===== src/rtl/pipe_hazard_ctrl_pkg.sv =====
// Shared types and constants for the pipeline hazard controller.
package pipe_hazard_ctrl_pkg;

    typedef enum logic {
        RUN     = 1'b0,
        MD_BUSY = 1'b1
    } state_e;

    localparam int REG_IDX_W      = 5;
    localparam int MD_LATENCY_DEF = 4;

endpackage


===== src/rtl/md_freeze_timer.sv =====
// MUL/DIV freeze sequencer: a start in RUN freezes the front end for MD_LATENCY
// cycles in total (start cycle included); done pulses on the last frozen cycle.
module md_freeze_timer
    import pipe_hazard_ctrl_pkg::*;
#(
    parameter int MD_LATENCY = MD_LATENCY_DEF,
    parameter int CNT_W      = 4
) (
    input  logic clk,
    input  logic rst,
    input  logic start_i,
    output logic busy_o,
    output logic done_o
);

    state_e             state_q, state_d;
    logic [CNT_W-1:0]   cnt_q,   cnt_d;

    always_ff @(posedge clk or posedge rst) begin
        if (rst) begin
            state_q <= RUN;
            cnt_q   <= '0;
        end else begin
            state_q <= state_d;
            cnt_q   <= cnt_d;
        end
    end

    always_comb begin
        state_d = state_q;
        cnt_d   = cnt_q;
        busy_o  = 1'b0;
        done_o  = 1'b0;
        unique case (state_q)
            RUN: begin
                if (start_i) begin
                    state_d = MD_BUSY;
                    cnt_d   = CNT_W'(MD_LATENCY - 1);
                end
            end
            MD_BUSY: begin
                busy_o = 1'b1;
                cnt_d  = cnt_q - 1'b1;
                if (cnt_q == CNT_W'(1)) begin
                    done_o  = 1'b1;
                    state_d = RUN;
                end
            end
            default: state_d = RUN;
        endcase
    end

endmodule


===== src/rtl/pipe_hazard_ctrl.sv =====
// Pipeline hazard controller: load-use stall, branch flush and MUL/DIV freeze.
// Optional stalled-cycle counter enabled by defining PIPE_HAZARD_PERF_CNT_EN.
module pipe_hazard_ctrl
    import pipe_hazard_ctrl_pkg::*;
#(
    parameter int MD_LATENCY = MD_LATENCY_DEF,
    parameter int CNT_W      = 4
) (
    input  logic                 clk,
    input  logic                 rst,
    input  logic                 id_valid,
    input  logic [REG_IDX_W-1:0] id_rs1,
    input  logic [REG_IDX_W-1:0] id_rs2,
    input  logic                 id_use_rs1,
    input  logic                 id_use_rs2,
    input  logic [REG_IDX_W-1:0] ex_rd,
    input  logic                 ex_mem_read,
    input  logic                 ex_md_start,
    input  logic                 ex_branch_taken,
    output logic                 pc_en,
    output logic                 if_id_en,
    output logic                 if_id_flush,
    output logic                 id_ex_en,
    output logic                 id_ex_bubble,
    output logic                 md_busy,
    output logic                 md_done,
    output logic [15:0]          stall_cycles
);

    logic lu;
    logic md_start;
    logic timer_busy;
    logic timer_done;

    assign lu = id_valid && ex_mem_read && (ex_rd != '0) &&
                ((id_use_rs1 && (id_rs1 == ex_rd)) ||
                 (id_use_rs2 && (id_rs2 == ex_rd)));

    // A taken branch outranks a MUL/DIV start in the same cycle.
    assign md_start = ex_md_start && !ex_branch_taken;

    md_freeze_timer #(
        .MD_LATENCY (MD_LATENCY),
        .CNT_W      (CNT_W)
    ) u_md_timer (
        .clk     (clk),
        .rst     (rst),
        .start_i (md_start),
        .busy_o  (timer_busy),
        .done_o  (timer_done)
    );

    always_comb begin
        pc_en        = 1'b1;
        if_id_en     = 1'b1;
        if_id_flush  = 1'b0;
        id_ex_en     = 1'b1;
        id_ex_bubble = 1'b0;
        md_busy      = 1'b0;
        md_done      = 1'b0;
        if (rst) begin
            pc_en        = 1'b0;
            if_id_en     = 1'b0;
            id_ex_en     = 1'b0;
            id_ex_bubble = 1'b1;
            if_id_flush  = 1'b1;
        end else if (timer_busy) begin
            pc_en    = 1'b0;
            if_id_en = 1'b0;
            id_ex_en = 1'b0;
            md_busy  = 1'b1;
            md_done  = timer_done;
        end else if (ex_branch_taken) begin
            if_id_flush  = 1'b1;
            id_ex_bubble = 1'b1;
        end else if (ex_md_start) begin
            pc_en    = 1'b0;
            if_id_en = 1'b0;
            id_ex_en = 1'b0;
            md_busy  = 1'b1;
        end else if (lu) begin
            pc_en        = 1'b0;
            if_id_en     = 1'b0;
            id_ex_bubble = 1'b1;
        end
    end

`ifdef PIPE_HAZARD_PERF_CNT_EN
    logic [15:0] stall_q, stall_d;

    always_comb begin
        stall_d = stall_q;
        if (!pc_en && (stall_q != 16'hFFFF))
            stall_d = stall_q + 16'd1;
    end

    always_ff @(posedge clk or posedge rst) begin
        if (rst) stall_q <= '0;
        else     stall_q <= stall_d;
    end

    assign stall_cycles = stall_q;
`else
    assign stall_cycles = '0;
`endif

endmodule


===== config.mk =====
export PLATFORM = ihp-sg13g2
export DESIGN_NAME = pipe_hazard_ctrl
export DESIGN_NICKNAME = d
export VERILOG_FILES = /design/src/rtl/pipe_hazard_ctrl_pkg.sv /design/src/rtl/md_freeze_timer.sv /design/src/rtl/pipe_hazard_ctrl.sv
export SDC_FILE = /design/constraint.sdc
export NUM_CORES = 1
export LEC_CHECK = 0
export ABC_AREA = 0
export BUFFER_PORTS_ARGS = -buffer_cell sg13g2_buf_4
export CELL_PAD_IN_SITES_DETAIL_PLACEMENT = 1
export CELL_PAD_IN_SITES_GLOBAL_PLACEMENT = 2
export CORE_UTILIZATION = 22
export DETAILED_ROUTE_END_ITERATION = 8
export PLACE_DENSITY = 0.92
export SYNTH_ARGS = -nofsm -noshare
export SYNTH_HDL_FRONTEND = slang
export SYNTH_SLANG_ARGS = --single-unit

===== constraint.sdc =====
create_clock -name clk -period 1.8 [get_ports clk]
set_clock_uncertainty 0.1 [all_clocks]
set_input_delay 0 -clock clk [delete_from_list [all_inputs] [get_ports clk]]
set_output_delay 0 -clock clk [all_outputs]
set_load 0.05 [all_outputs]

==> results.sh, run 1 <==
export IMPL_cts_htree_levels=1
export IMPL_vdd_drop_max_mv=1.12
export IMPL_postCtsResizedCells=0
export IMPL_clock_latency_ps=140
export IMPL_cts_hold_buf=0
export IMPL_setup_violations_final=0
export IMPL_post_synth_xor_area_fraction=0.160
export IMPL_grt_usage=0.0397
export IMPL_timing_max_slew_rel_slack=0.904
export IMPL_comb_power_share=0.460
export IMPL_termination_of_the_worst_setup_path="pc_en"
export IMPL_first_pass_grt_wire_length_mm=3.99
export IMPL_tritoncts_clock_tree="done"
export IMPL_regToRegEndpoint="u_md_timer.state_q"
export IMPL_dieArea_sq_um=9830
export IMPL_critical_path_max_stage_delay_ps=210
export IMPL_design_core_area_sq_um=3860
export IMPL_route_antenna_remaining_nets=0
export IMPL_total_of_fill_cells_in_the_finished_design=303
export IMPL_metal3RoutedLength_mm=1.26
export IMPL_critical_path_max_fanout=5
export IMPL_root_buffer="sg13g2_buf_2"
export IMPL_routed_via_count=489
export IMPL_worst_r2r_startpoint="u_md_timer.state_q"
export IMPL_crit_path_depth=5
export IMPL_worst_slew_pin_transition_ps=241
export IMPL_cp_start_kind="flop"
export IMPL_report_final_slew_viol_count=0
export IMPL_timing_hold_violations_final=0
export IMPL_timing_critical_path_cells="a21oi_1 > inv_1 > nor2_1 > nor2b_1 > buf_4"
export IMPL_main_combinational_cell_family_by_area_after_synthesis="simple AND/OR/NAND/NOR gates"
export IMPL_cp_arrival_ps=1080
export IMPL_p_sw_frac=0.391
export IMPL_cts_sinks=5
export IMPL_post_route_util=0.346
export IMPL_diodes=0
export IMPL_cp_num_buf_inv=2
export IMPL_synth_flop_cell="sg13g2_dfrbpq_1"
export IMPL_synth_compound_gate_area_share=0.0921
export IMPL_cts_repair_timing_setup_buffer_count=0
export IMPL_die_height_microns=99.2
export IMPL_totalPowerFinal_uw=578
export IMPL_cp_end_kind="output port"
export IMPL_clockPowerShare=0.110
export IMPL_std_cell_rows=16
export IMPL_post_synth_most_frequent_cells="sg13g2_buf_1, sg13g2_xor2_1, sg13g2_nor2_1"
export IMPL_antenna_violations_before_repair=0
export IMPL_cpLargestDelayFamily="simple AND/OR/NAND/NOR gates"
export IMPL_ff2ff_setup_slack_ps=950
export IMPL_yosysTopAreaCell="sg13g2_dfrbpq_1"
export IMPL_overflow=0
export IMPL_synth_warnings=1
export IMPL_run_status="complete, no violations"
export IMPL_cp_required_ps=1700
export IMPL_layout_drive_gt1_share=0.321
export IMPL_grt_max_degree=8
export IMPL_metal4_wire_length_microns=50
export IMPL_design_portCount=46
export IMPL_grt_pass1_vias=551
export IMPL_layout_min_cycle_time_ps=1180
export IMPL_finalCritPeriodShare=0.654
export IMPL_synth_area_leaders="sg13g2_dfrbpq_1, sg13g2_buf_1, sg13g2_xor2_1"
export IMPL_mappedNetlistArea_sq_um=905
export IMPL_worst_hold_path_type="primary input to asynchronous set/reset pin"
export IMPL_area_growth_synth_to_final_pct=47.7
export IMPL_synth_most_common_cell="sg13g2_buf_1"
export IMPL_multi_input_comb_area_sq_um=488
export IMPL_grt_setup_unrepaired="false"
export IMPL_intPower_uw=352
export IMPL_synth_ff_latch_count=5
export IMPL_routed_via_density=4.61
export IMPL_ctsLongestPathBuffers=2
export IMPL_synth_simple_gate_area_frac=0.287
export IMPL_drv_fanout=0
export IMPL_reg2reg_depth=3
export IMPL_max_freq_mhz=850
export IMPL_fin_setup_tns_ps=0
export IMPL_syn_area_per_cell_sq_um=12.1
export IMPL_final_net_count=130
export IMPL_worst_path_max_delay_cell="sg13g2_a21oi_1"
export IMPL_cap_violations=0
export IMPL_die_x_microns=99.2
export IMPL_tapCellCount=0
export IMPL_crit_start="u_md_timer.state_q"
export IMPL_numCtsBuffers=3
export IMPL_power_net_switching_uw=226
export IMPL_dp_final_hpwl_mm=2.38
export IMPL_detail_route_first_pass_iterations=4
export IMPL_static_leakage_power_uw=0.154
export IMPL_synth_cells=75
export IMPL_drt_iter0_markers=40
export IMPL_ys_types=19
export IMPL_crit_type="flop to output port"
export IMPL_yosysTopAreaCellShare=0.271
export IMPL_power_sequential_fraction=0.430
export IMPL_power_density_cell_area_nw_per_um2=432
export IMPL_io_buffer_count=29
export IMPL_detail_route_drc_violations=0
export IMPL_clk_pin_slew_ps=40
export IMPL_seqCellArea_sq_um=245
export IMPL_synthMuxAreaShare=0
export IMPL_finalWeightedCongestion=0.578
export IMPL_floorplan_initialDensity=0.234
export IMPL_drt_wirelength_per_cell_microns=25.0
export IMPL_total_routed_length_mm=2.65
export IMPL_portion_of_the_post_synthesis_area_used_by_sequential_elements=0.271
export IMPL_route_layer_metal2_wl_mm=1.34
[per-stage QoR]
| step | cell area, sq um | setup slack, ps | hold WS (ps) | std cells |
|---|---|---|---|---|
| 2_1_floorplan | 1010 | 144 | 23.7 | 90 |
| 3_3_place_gp | 1300 | 808 | 119 | 102 |
| 3_5_place_dp | 1300 | 786 | 117 | 102 |
| 4_1_cts | 1340 | 606 | 70.2 | 106 |
| 5_1_grt | 1340 | 448 | 74.7 | 106 |
| 6_report | 1340 | 623 | 71.4 | 106 |
[metal layers]
metal | GRT usage | up-vias | part of all wire
Metal5 | 0 | - | 0
Metal4 | 0.00152 | 0 | 0.019
Metal3 | 0.0606 | 8 | 0.47
Metal2 | 0.102 | 204 | 0.51
Metal1 | - | 277 | -
[worst min-delay path by stage]
stage,endpoint,slack [ps],from,depth (start not counted)
global route,u_md_timer.cnt_q[3],70,rst,2
CTS,u_md_timer.cnt_q[3],70,rst,2
finish,u_md_timer.cnt_q[3],70,rst,2
floorplan,md_done,20,rst,1
detailed placement,md_done,120,rst,3
global placement,md_done,120,rst,3
[final cells by class]
cell class / count / area share
inverter: 5 / 0.0204
multi-input combinational: 46 / 0.365
clock inverter: 1 / 0.00407
timing repair buffer: 30 / 0.320
sequential: 5 / 0.183
tie: 16 / 0.0868
clock buffer: 3 / 0.0204
[worst reg2reg max path, stage delays in order (launching register included)]
cell	delay, ps
sg13g2_dfrbpq_1	210
sg13g2_buf_1	160
sg13g2_nand4_1	160
sg13g2_nor2b_1	110
[sequential cells by signal, indices dropped and copies added (netlist names)]
name                count
u_md_timer.cnt_q        4
u_md_timer.state_q      1
[power groups by stage]
stage | sequential, uW | combinational (uW) | clock, uW
after floorplan | 238 | 195 | 0
after global placement | 247 | 255 | 0
after detailed placement | 251 | 264 | 0
after CTS | 249 | 265 | 66.2
after global routing | 254 | 289 | 73.0
final | 249 | 266 | 63.6
[cell families after synthesis]
family / count (synthesis)
xor gates and xnor gates: 10
DFF: 5
buffers and inverters: 23
and+or+nand+nor: 27
AOI/OAI and AO/OA: 9
other: 1
[cells in the final DEF (no fill, tap or decap), types with 3 or more instances in the layout]
cell type,synthesis,routed
sg13g2_nand2_1,3,3
sg13g2_tielo,1,16
sg13g2_xor2_1,8,8
sg13g2_dfrbpq_1,5,5
sg13g2_buf_4,1,29
sg13g2_buf_2,0,3
sg13g2_nor2_1,7,7
sg13g2_inv_1,5,6
sg13g2_a21oi_1,4,4
sg13g2_nor4_1,3,3
sg13g2_nor2b_1,6,6
sg13g2_o21ai_1,4,4
Note: power is estimated with default switching activity, not from simulation.
==> run 2: changes to the inputs <==
--- a/config.mk
+++ b/config.mk
@@ -9,9 +9,9 @@
 export BUFFER_PORTS_ARGS = -buffer_cell sg13g2_buf_4
 export CELL_PAD_IN_SITES_DETAIL_PLACEMENT = 1
 export CELL_PAD_IN_SITES_GLOBAL_PLACEMENT = 2
-export CORE_UTILIZATION = 22
+export CORE_UTILIZATION = 18
 export DETAILED_ROUTE_END_ITERATION = 8
-export PLACE_DENSITY = 0.92
+export PLACE_DENSITY = 0.81
 export SYNTH_ARGS = -nofsm -noshare
 export SYNTH_HDL_FRONTEND = slang
 export SYNTH_SLANG_ARGS = --single-unit
==> constraint.sdc (replaced) <==
create_clock -name clk -period 1.03 [get_ports clk]
set_clock_uncertainty 0.1 [all_clocks]
set_input_delay 0 -clock clk [delete_from_list [all_inputs] [get_ports clk]]
set_output_delay 0 -clock clk [all_outputs]
set_load 0.05 [all_outputs]
==> results.sh, run 2 (synthesized netlist as in run 1, its figures left out) <==
export IMPL_run_status="complete, no violations"
export IMPL_layout_drive_gt1_share=0.409
export IMPL_intPower_uw=708
export IMPL_comb_power_share=0.460
export IMPL_grt_usage=0.0330
export IMPL_grt_max_degree=8
export IMPL_finalWeightedCongestion=0.492
export IMPL_dpl_worst_slack_ps=61.6
export IMPL_critical_path_max_stage_delay_ps=200
export IMPL_critical_path_max_fanout=4
export IMPL_cpLargestDelayFamily="simple AND/OR/NAND/NOR gates"
export IMPL_largest_register_ffs=4
export IMPL_finish_cell_count_without_fillers=110
export IMPL_cap_violations=0
export IMPL_largest_register="u_md_timer.cnt_q"
export IMPL_die_x_microns=106
export IMPL_most_numerous_cell_on_the_critical_path="sg13g2_or2_2"
export IMPL_min_path_cells=5
export IMPL_area_growth_synth_to_final_pct=59.1
export IMPL_clock_latency_ps=160
export IMPL_totalPowerFinal_uw=1110
export IMPL_reg2reg_depth=3
export IMPL_cts_sinks=5
export IMPL_crit_path_depth=6
export IMPL_ctsLongestPathBuffers=2
export IMPL_drv_fanout=0
export IMPL_p_sw_frac=0.362
export IMPL_routed_via_count=490
export IMPL_max_freq_mhz=1010
export IMPL_layout_common_cells="sg13g2_buf_4, sg13g2_tielo, sg13g2_xor2_1"
export IMPL_detail_route_first_pass_iterations=2
export IMPL_crit_type="flop to output port"
export IMPL_vdd_drop_max_mv=6.24
export IMPL_routed_via_density=4.45
export IMPL_drt_wirelength_per_cell_microns=24.1
export IMPL_static_leakage_power_uw=0.208
export IMPL_first_pass_grt_wire_length_mm=3.88
export IMPL_timing_hold_violations_final=0
export IMPL_route_antenna_remaining_nets=0
export IMPL_power_density_cell_area_nw_per_um2=771
export IMPL_diodes=0
export IMPL_die_height_microns=106
export IMPL_std_cell_rows=18
export IMPL_floorplan_initialDensity=0.189
export IMPL_layout_cells_most_common="sg13g2_buf_4"
export IMPL_holdWs_ps=65.0
export IMPL_clk_pin_slew_ps=30
export IMPL_design_core_area_sq_um=4800
export IMPL_tritoncts_clock_tree="done"
export IMPL_numCtsBuffers=3
export IMPL_power_net_switching_uw=402
export IMPL_worst_path_max_delay_cell="sg13g2_dfrbpq_2"
export IMPL_worst_hold_path_type="primary input to flop"
export IMPL_root_buffer="sg13g2_buf_4"
export IMPL_setup_violations_final=0
export IMPL_final_net_count=134
export IMPL_report_final_slew_viol_count=0
export IMPL_drt_iter0_markers=35
export IMPL_cp_start_kind="flop"
export IMPL_detail_route_drc_violations=0
export IMPL_clockPowerShare=0.144
export IMPL_io_buffer_count=29
export IMPL_layout_min_cycle_time_ps=990
export IMPL_overflow=0
export IMPL_timing_critical_path_cells="nor2b_2 > or2_2 > nor2_2 > nor4_2 > or2_2 > buf_8"
export IMPL_dieArea_sq_um=11200
export IMPL_cp_arrival_ps=890
export IMPL_timing_max_slew_rel_slack=0.930
export IMPL_cp_required_ps=930
export IMPL_cp_num_buf_inv=1
export IMPL_post_place_cells=102
export IMPL_grt_pass1_vias=559
export IMPL_cp_end_kind="output port"
export IMPL_grt_setup_unrepaired="true"
export IMPL_final_critical_path_setup_slack_ps=39.8
export IMPL_top_flop_regs="u_md_timer.cnt_q (4), u_md_timer.state_q (1)"
export IMPL_cts_htree_levels=1
export IMPL_worst_slew_pin_transition_ps=176
export IMPL_total_routed_length_mm=2.65
export IMPL_design_portCount=46
export IMPL_dp_final_hpwl_mm=2.35
export IMPL_tapCellCount=0
export IMPL_power_sequential_fraction=0.396
export IMPL_antenna_violations_before_repair=0
export IMPL_finalCritPeriodShare=0.961
==> run 2: final cells by class <==
cell class                 count  area [sq um]
inverter                       5          29.0
clock buffer                   3          43.5
tie                           16           116
timing repair buffer          34           477
clock inverter                 1          5.44
fill                         375          3360
sequential                     5           247
multi-input combinational     46           523
==> run 2: final timing paths <==
check | start | to | slack [ps]
worst max-delay path | u_md_timer.state_q | id_ex_bubble | 40
worst min-delay path | ex_md_start | u_md_timer.cnt_q[0] | 60
worst max register to register | u_md_timer.state_q | u_md_timer.state_q | 110
worst min register to register | u_md_timer.cnt_q[3] | u_md_timer.cnt_q[3] | 210
max in group asynchronous | rst | u_md_timer.cnt_q[2] | 730
min in group asynchronous | rst | u_md_timer.state_q | 80
==> run 2: worst reg2reg max path: cells and delay by family (launching register included) <==
family / cells / stage delay (ps)
AO/OA/AOI/OAI: 1 / 50
buffers and inverters: 1 / 390
flip-flops: 1 / 200
AND/OR/NAND/NOR: 1 / 60
==> run 2: power by group through the flow <==
stage          registers, uW  clock network [uW]  logic (uW)
6_report                 439                 160         511
5_1_grt                  451                 181         560
4_1_cts                  437                 164         484
3_5_place_dp             438                   0         471
3_3_place_gp             433                   0         460
2_1_floorplan            416                   0         366
==> run 2: routing by layer <==
metal	track usage	wire, microns	vias to the layer above
Metal4	0	0	0
Metal1	-	-	283
Metal2	0.0899	1760	207
Metal3	0.0474	885	0
Metal5	0	0	-
==> run 2: stage by stage <==
stage                     cell area (sq um)  utilization  setup TNS [ps]
after global routing                   1440        0.300           -36.7
after detailed placement               1330        0.276               0
after CTS                              1400        0.293               0
final                                  1440        0.300               0
after floorplan                        1050            -            -267
after global placement                 1330        0.276               0
==> run 2: repair_timing <==
item | 4_1_cts | 5_1_grt
hold buffers | 0 | 1
setup buffers | 1 | 2
gates resized for setup | 3 | 2
endpoints found under the hold margin | 0 | 1
endpoints found under the setup margin | 2 | 4
pin swaps | 3 | 3
==> run 3: changes to the inputs <==
--- a/config.mk
+++ b/config.mk
@@ -5,13 +5,14 @@
 export SDC_FILE = /design/constraint.sdc
 export NUM_CORES = 1
 export LEC_CHECK = 0
-export ABC_AREA = 0
+export ABC_AREA = 1
 export BUFFER_PORTS_ARGS = -buffer_cell sg13g2_buf_4
 export CELL_PAD_IN_SITES_DETAIL_PLACEMENT = 1
 export CELL_PAD_IN_SITES_GLOBAL_PLACEMENT = 2
 export CORE_UTILIZATION = 18
 export DETAILED_ROUTE_END_ITERATION = 8
-export PLACE_DENSITY = 0.81
+export PLACE_DENSITY = 0.82
 export SYNTH_ARGS = -nofsm -noshare
 export SYNTH_HDL_FRONTEND = slang
 export SYNTH_SLANG_ARGS = --single-unit
+export TNS_END_PERCENT = 5
==> results.sh, run 3 <==
export IMPL_synth_warnings=1
export IMPL_root_buffer="sg13g2_buf_4"
export IMPL_mappedNetlistArea_sq_um=982
export IMPL_layout_min_cycle_time_ps=947
export IMPL_cp_end_kind="output port"
export IMPL_postPlaceCellArea_sq_um=1400
export IMPL_layout_cells_most_common="sg13g2_buf_4"
export IMPL_fin_setup_tns_ps=0
export IMPL_routed_via_count=548
export IMPL_report_final_slew_viol_count=0
export IMPL_ctsLongestPathBuffers=2
export IMPL_top_flop_regs="u_md_timer.cnt_q (4), u_md_timer.state_q (1)"
export IMPL_cts_hold_buf=0
export IMPL_layout_drive_gt1_share=0.362
export IMPL_route_antenna_remaining_nets=0
export IMPL_grt_setup_unrepaired="false"
export IMPL_first_pass_grt_wire_length_mm=4.58
export IMPL_grt_usage=0.0348
export IMPL_io_buffer_count=29
export IMPL_grt_pass1_vias=675
export IMPL_cap_violations=0
export IMPL_design_portCount=46
export IMPL_static_leakage_power_uw=0.230
export IMPL_layout_common_cells="sg13g2_buf_4, sg13g2_tielo, sg13g2_nand2_1"
export IMPL_run_status="complete, no violations"
export IMPL_cts_sinks=5
export IMPL_post_route_util=0.282
export IMPL_layout_cell_area_non_filler_sq_um=1490
export IMPL_routed_via_density=4.22
export IMPL_yosysTopAreaCell="sg13g2_dfrbpq_1"
export IMPL_numCtsBuffers=3
export IMPL_portion_of_the_post_synthesis_area_used_by_sequential_elements=0.250
export IMPL_synth_area_leaders="sg13g2_dfrbpq_1, sg13g2_buf_1, sg13g2_nand2_1"
export IMPL_worst_hold_path_type="primary input to flop"
export IMPL_detail_route_first_pass_iterations=4
export IMPL_finalWeightedCongestion=0.524
export IMPL_cp_start_kind="flop"
export IMPL_crit_type="flop to output port"
export IMPL_tapCellCount=0
export IMPL_finalCritPeriodShare=0.919
export IMPL_antenna_violations_before_repair=0
export IMPL_std_cell_rows=19
export IMPL_worst_slew_pin_transition_ps=175
export IMPL_synth_cells=95
export IMPL_design_core_area_sq_um=5270
export IMPL_clock_latency_ps=160
export IMPL_synth_most_common_cell="sg13g2_buf_1"
export IMPL_ys_types=22
export IMPL_clk_pin_slew_ps=30
export IMPL_dieArea_sq_um=11800
export IMPL_total_routed_length_mm=2.90
export IMPL_tritoncts_clock_tree="done"
export IMPL_final_net_count=154
export IMPL_max_freq_mhz=1060
export IMPL_die_x_microns=109
export IMPL_post_place_cells=122
export IMPL_totalPowerFinal_uw=1140
export IMPL_detail_route_drc_violations=0
export IMPL_largest_register_ffs=4
export IMPL_setup_violations_final=0
export IMPL_drv_fanout=0
export IMPL_drt_iter0_markers=18
export IMPL_syn_area_per_cell_sq_um=10.3
export IMPL_power_density_cell_area_nw_per_um2=763
export IMPL_synth_flop_cell="sg13g2_dfrbpq_1"
export IMPL_dp_final_hpwl_mm=2.61
export IMPL_yosysTopAreaCellShare=0.250
export IMPL_finish_cell_count_without_fillers=130
export IMPL_overflow=0
export IMPL_post_synth_most_frequent_cells="sg13g2_buf_1, sg13g2_nand2_1, sg13g2_inv_1"
export IMPL_floorplan_initialDensity=0.186
export IMPL_timing_hold_violations_final=0
export IMPL_cp_required_ps=930
export IMPL_diodes=0
export IMPL_drt_wirelength_per_cell_microns=22.3
export IMPL_cp_arrival_ps=850
export IMPL_timing_max_slew_rel_slack=0.930
export IMPL_grt_max_degree=8
export IMPL_cts_htree_levels=1
export IMPL_synth_ff_latch_count=5
export IMPL_critical_path_max_fanout=4
export IMPL_die_height_microns=109
export IMPL_vdd_drop_max_mv=5.81
export IMPL_area_growth_synth_to_final_pct=51.8
export IMPL_largest_register="u_md_timer.cnt_q"
==> run 3: layout make-up <==
cell class / count / area [sq um]
fillers: 424 / 3780
clock inverters: 1 / 5.44
tie cells: 16 / 116
flip-flops and latches: 5 / 249
multi-input cells: 56 / 532
clock buffers: 3 / 43.5
repair buffers: 33 / 450
inverters: 16 / 94.3
==> run 3: routing by layer <==
metal	vias to the layer above	track usage	wire (microns)
Metal2	218	0.0994	1820
Metal5	-	0	0
Metal3	0	0.0471	1080
Metal4	0	0	0
Metal1	330	-	-
==> run 3: repair_timing <==
item,in CTS,in global routing
setup buffers,0,4
pin swaps,0,1
setup endpoints to repair,1,3
resized for setup,1,2
==> run 3: through the flow <==
step                      worst slack, ps  hold WS, ps
final                                83.4         2.79
after global routing                 12.9         16.3
after CTS                            38.7         31.6
after detailed placement              167          107
after global placement                186          104
after floorplan                     -88.0        -30.8
==> run 3: final timing paths <==
| path | cells past startpoint | from | slack (ps) | end |
|---|---|---|---|---|
| max in group asynchronous | 2 | rst | 720 | u_md_timer.cnt_q[2] |
| max reg2reg | 5 | u_md_timer.cnt_q[1] | 190 | u_md_timer.cnt_q[3] |
| min | 4 | ex_md_start | 3 | u_md_timer.cnt_q[3] |
| min in group asynchronous | 2 | rst | 90 | u_md_timer.state_q |
| max | 4 | u_md_timer.cnt_q[0] | 80 | md_done |
| min reg2reg | 2 | u_md_timer.cnt_q[2] | 210 | u_md_timer.cnt_q[2] |
==> run 3: cell families (layout without fill, tap and decap cells) <==
group / after synthesis / count (layout) / synth area share
simple gates: 40 / 40 / 0.340
buf+inv: 33 / 53 / 0.220
compound gates: 11 / 11 / 0.109
xor+xnor: 5 / 5 / 0.0739
flops: 5 / 5 / 0.250
other cells: 1 / 16 / 0.00739
==> run 3: worst max-delay path, cell delays in order (launching register included) <==
cell and delay [ps]:
sg13g2_dfrbpq_2 210, sg13g2_nand2_2 70, sg13g2_nor4_2 160, sg13g2_and2_1 120, sg13g2_buf_4 120
==> run 3: power by group <==
part	internal (uW)	total, uW	switching (uW)
clock	109	162	52.9
combinational	199	518	319
sequential	398	456	57.6
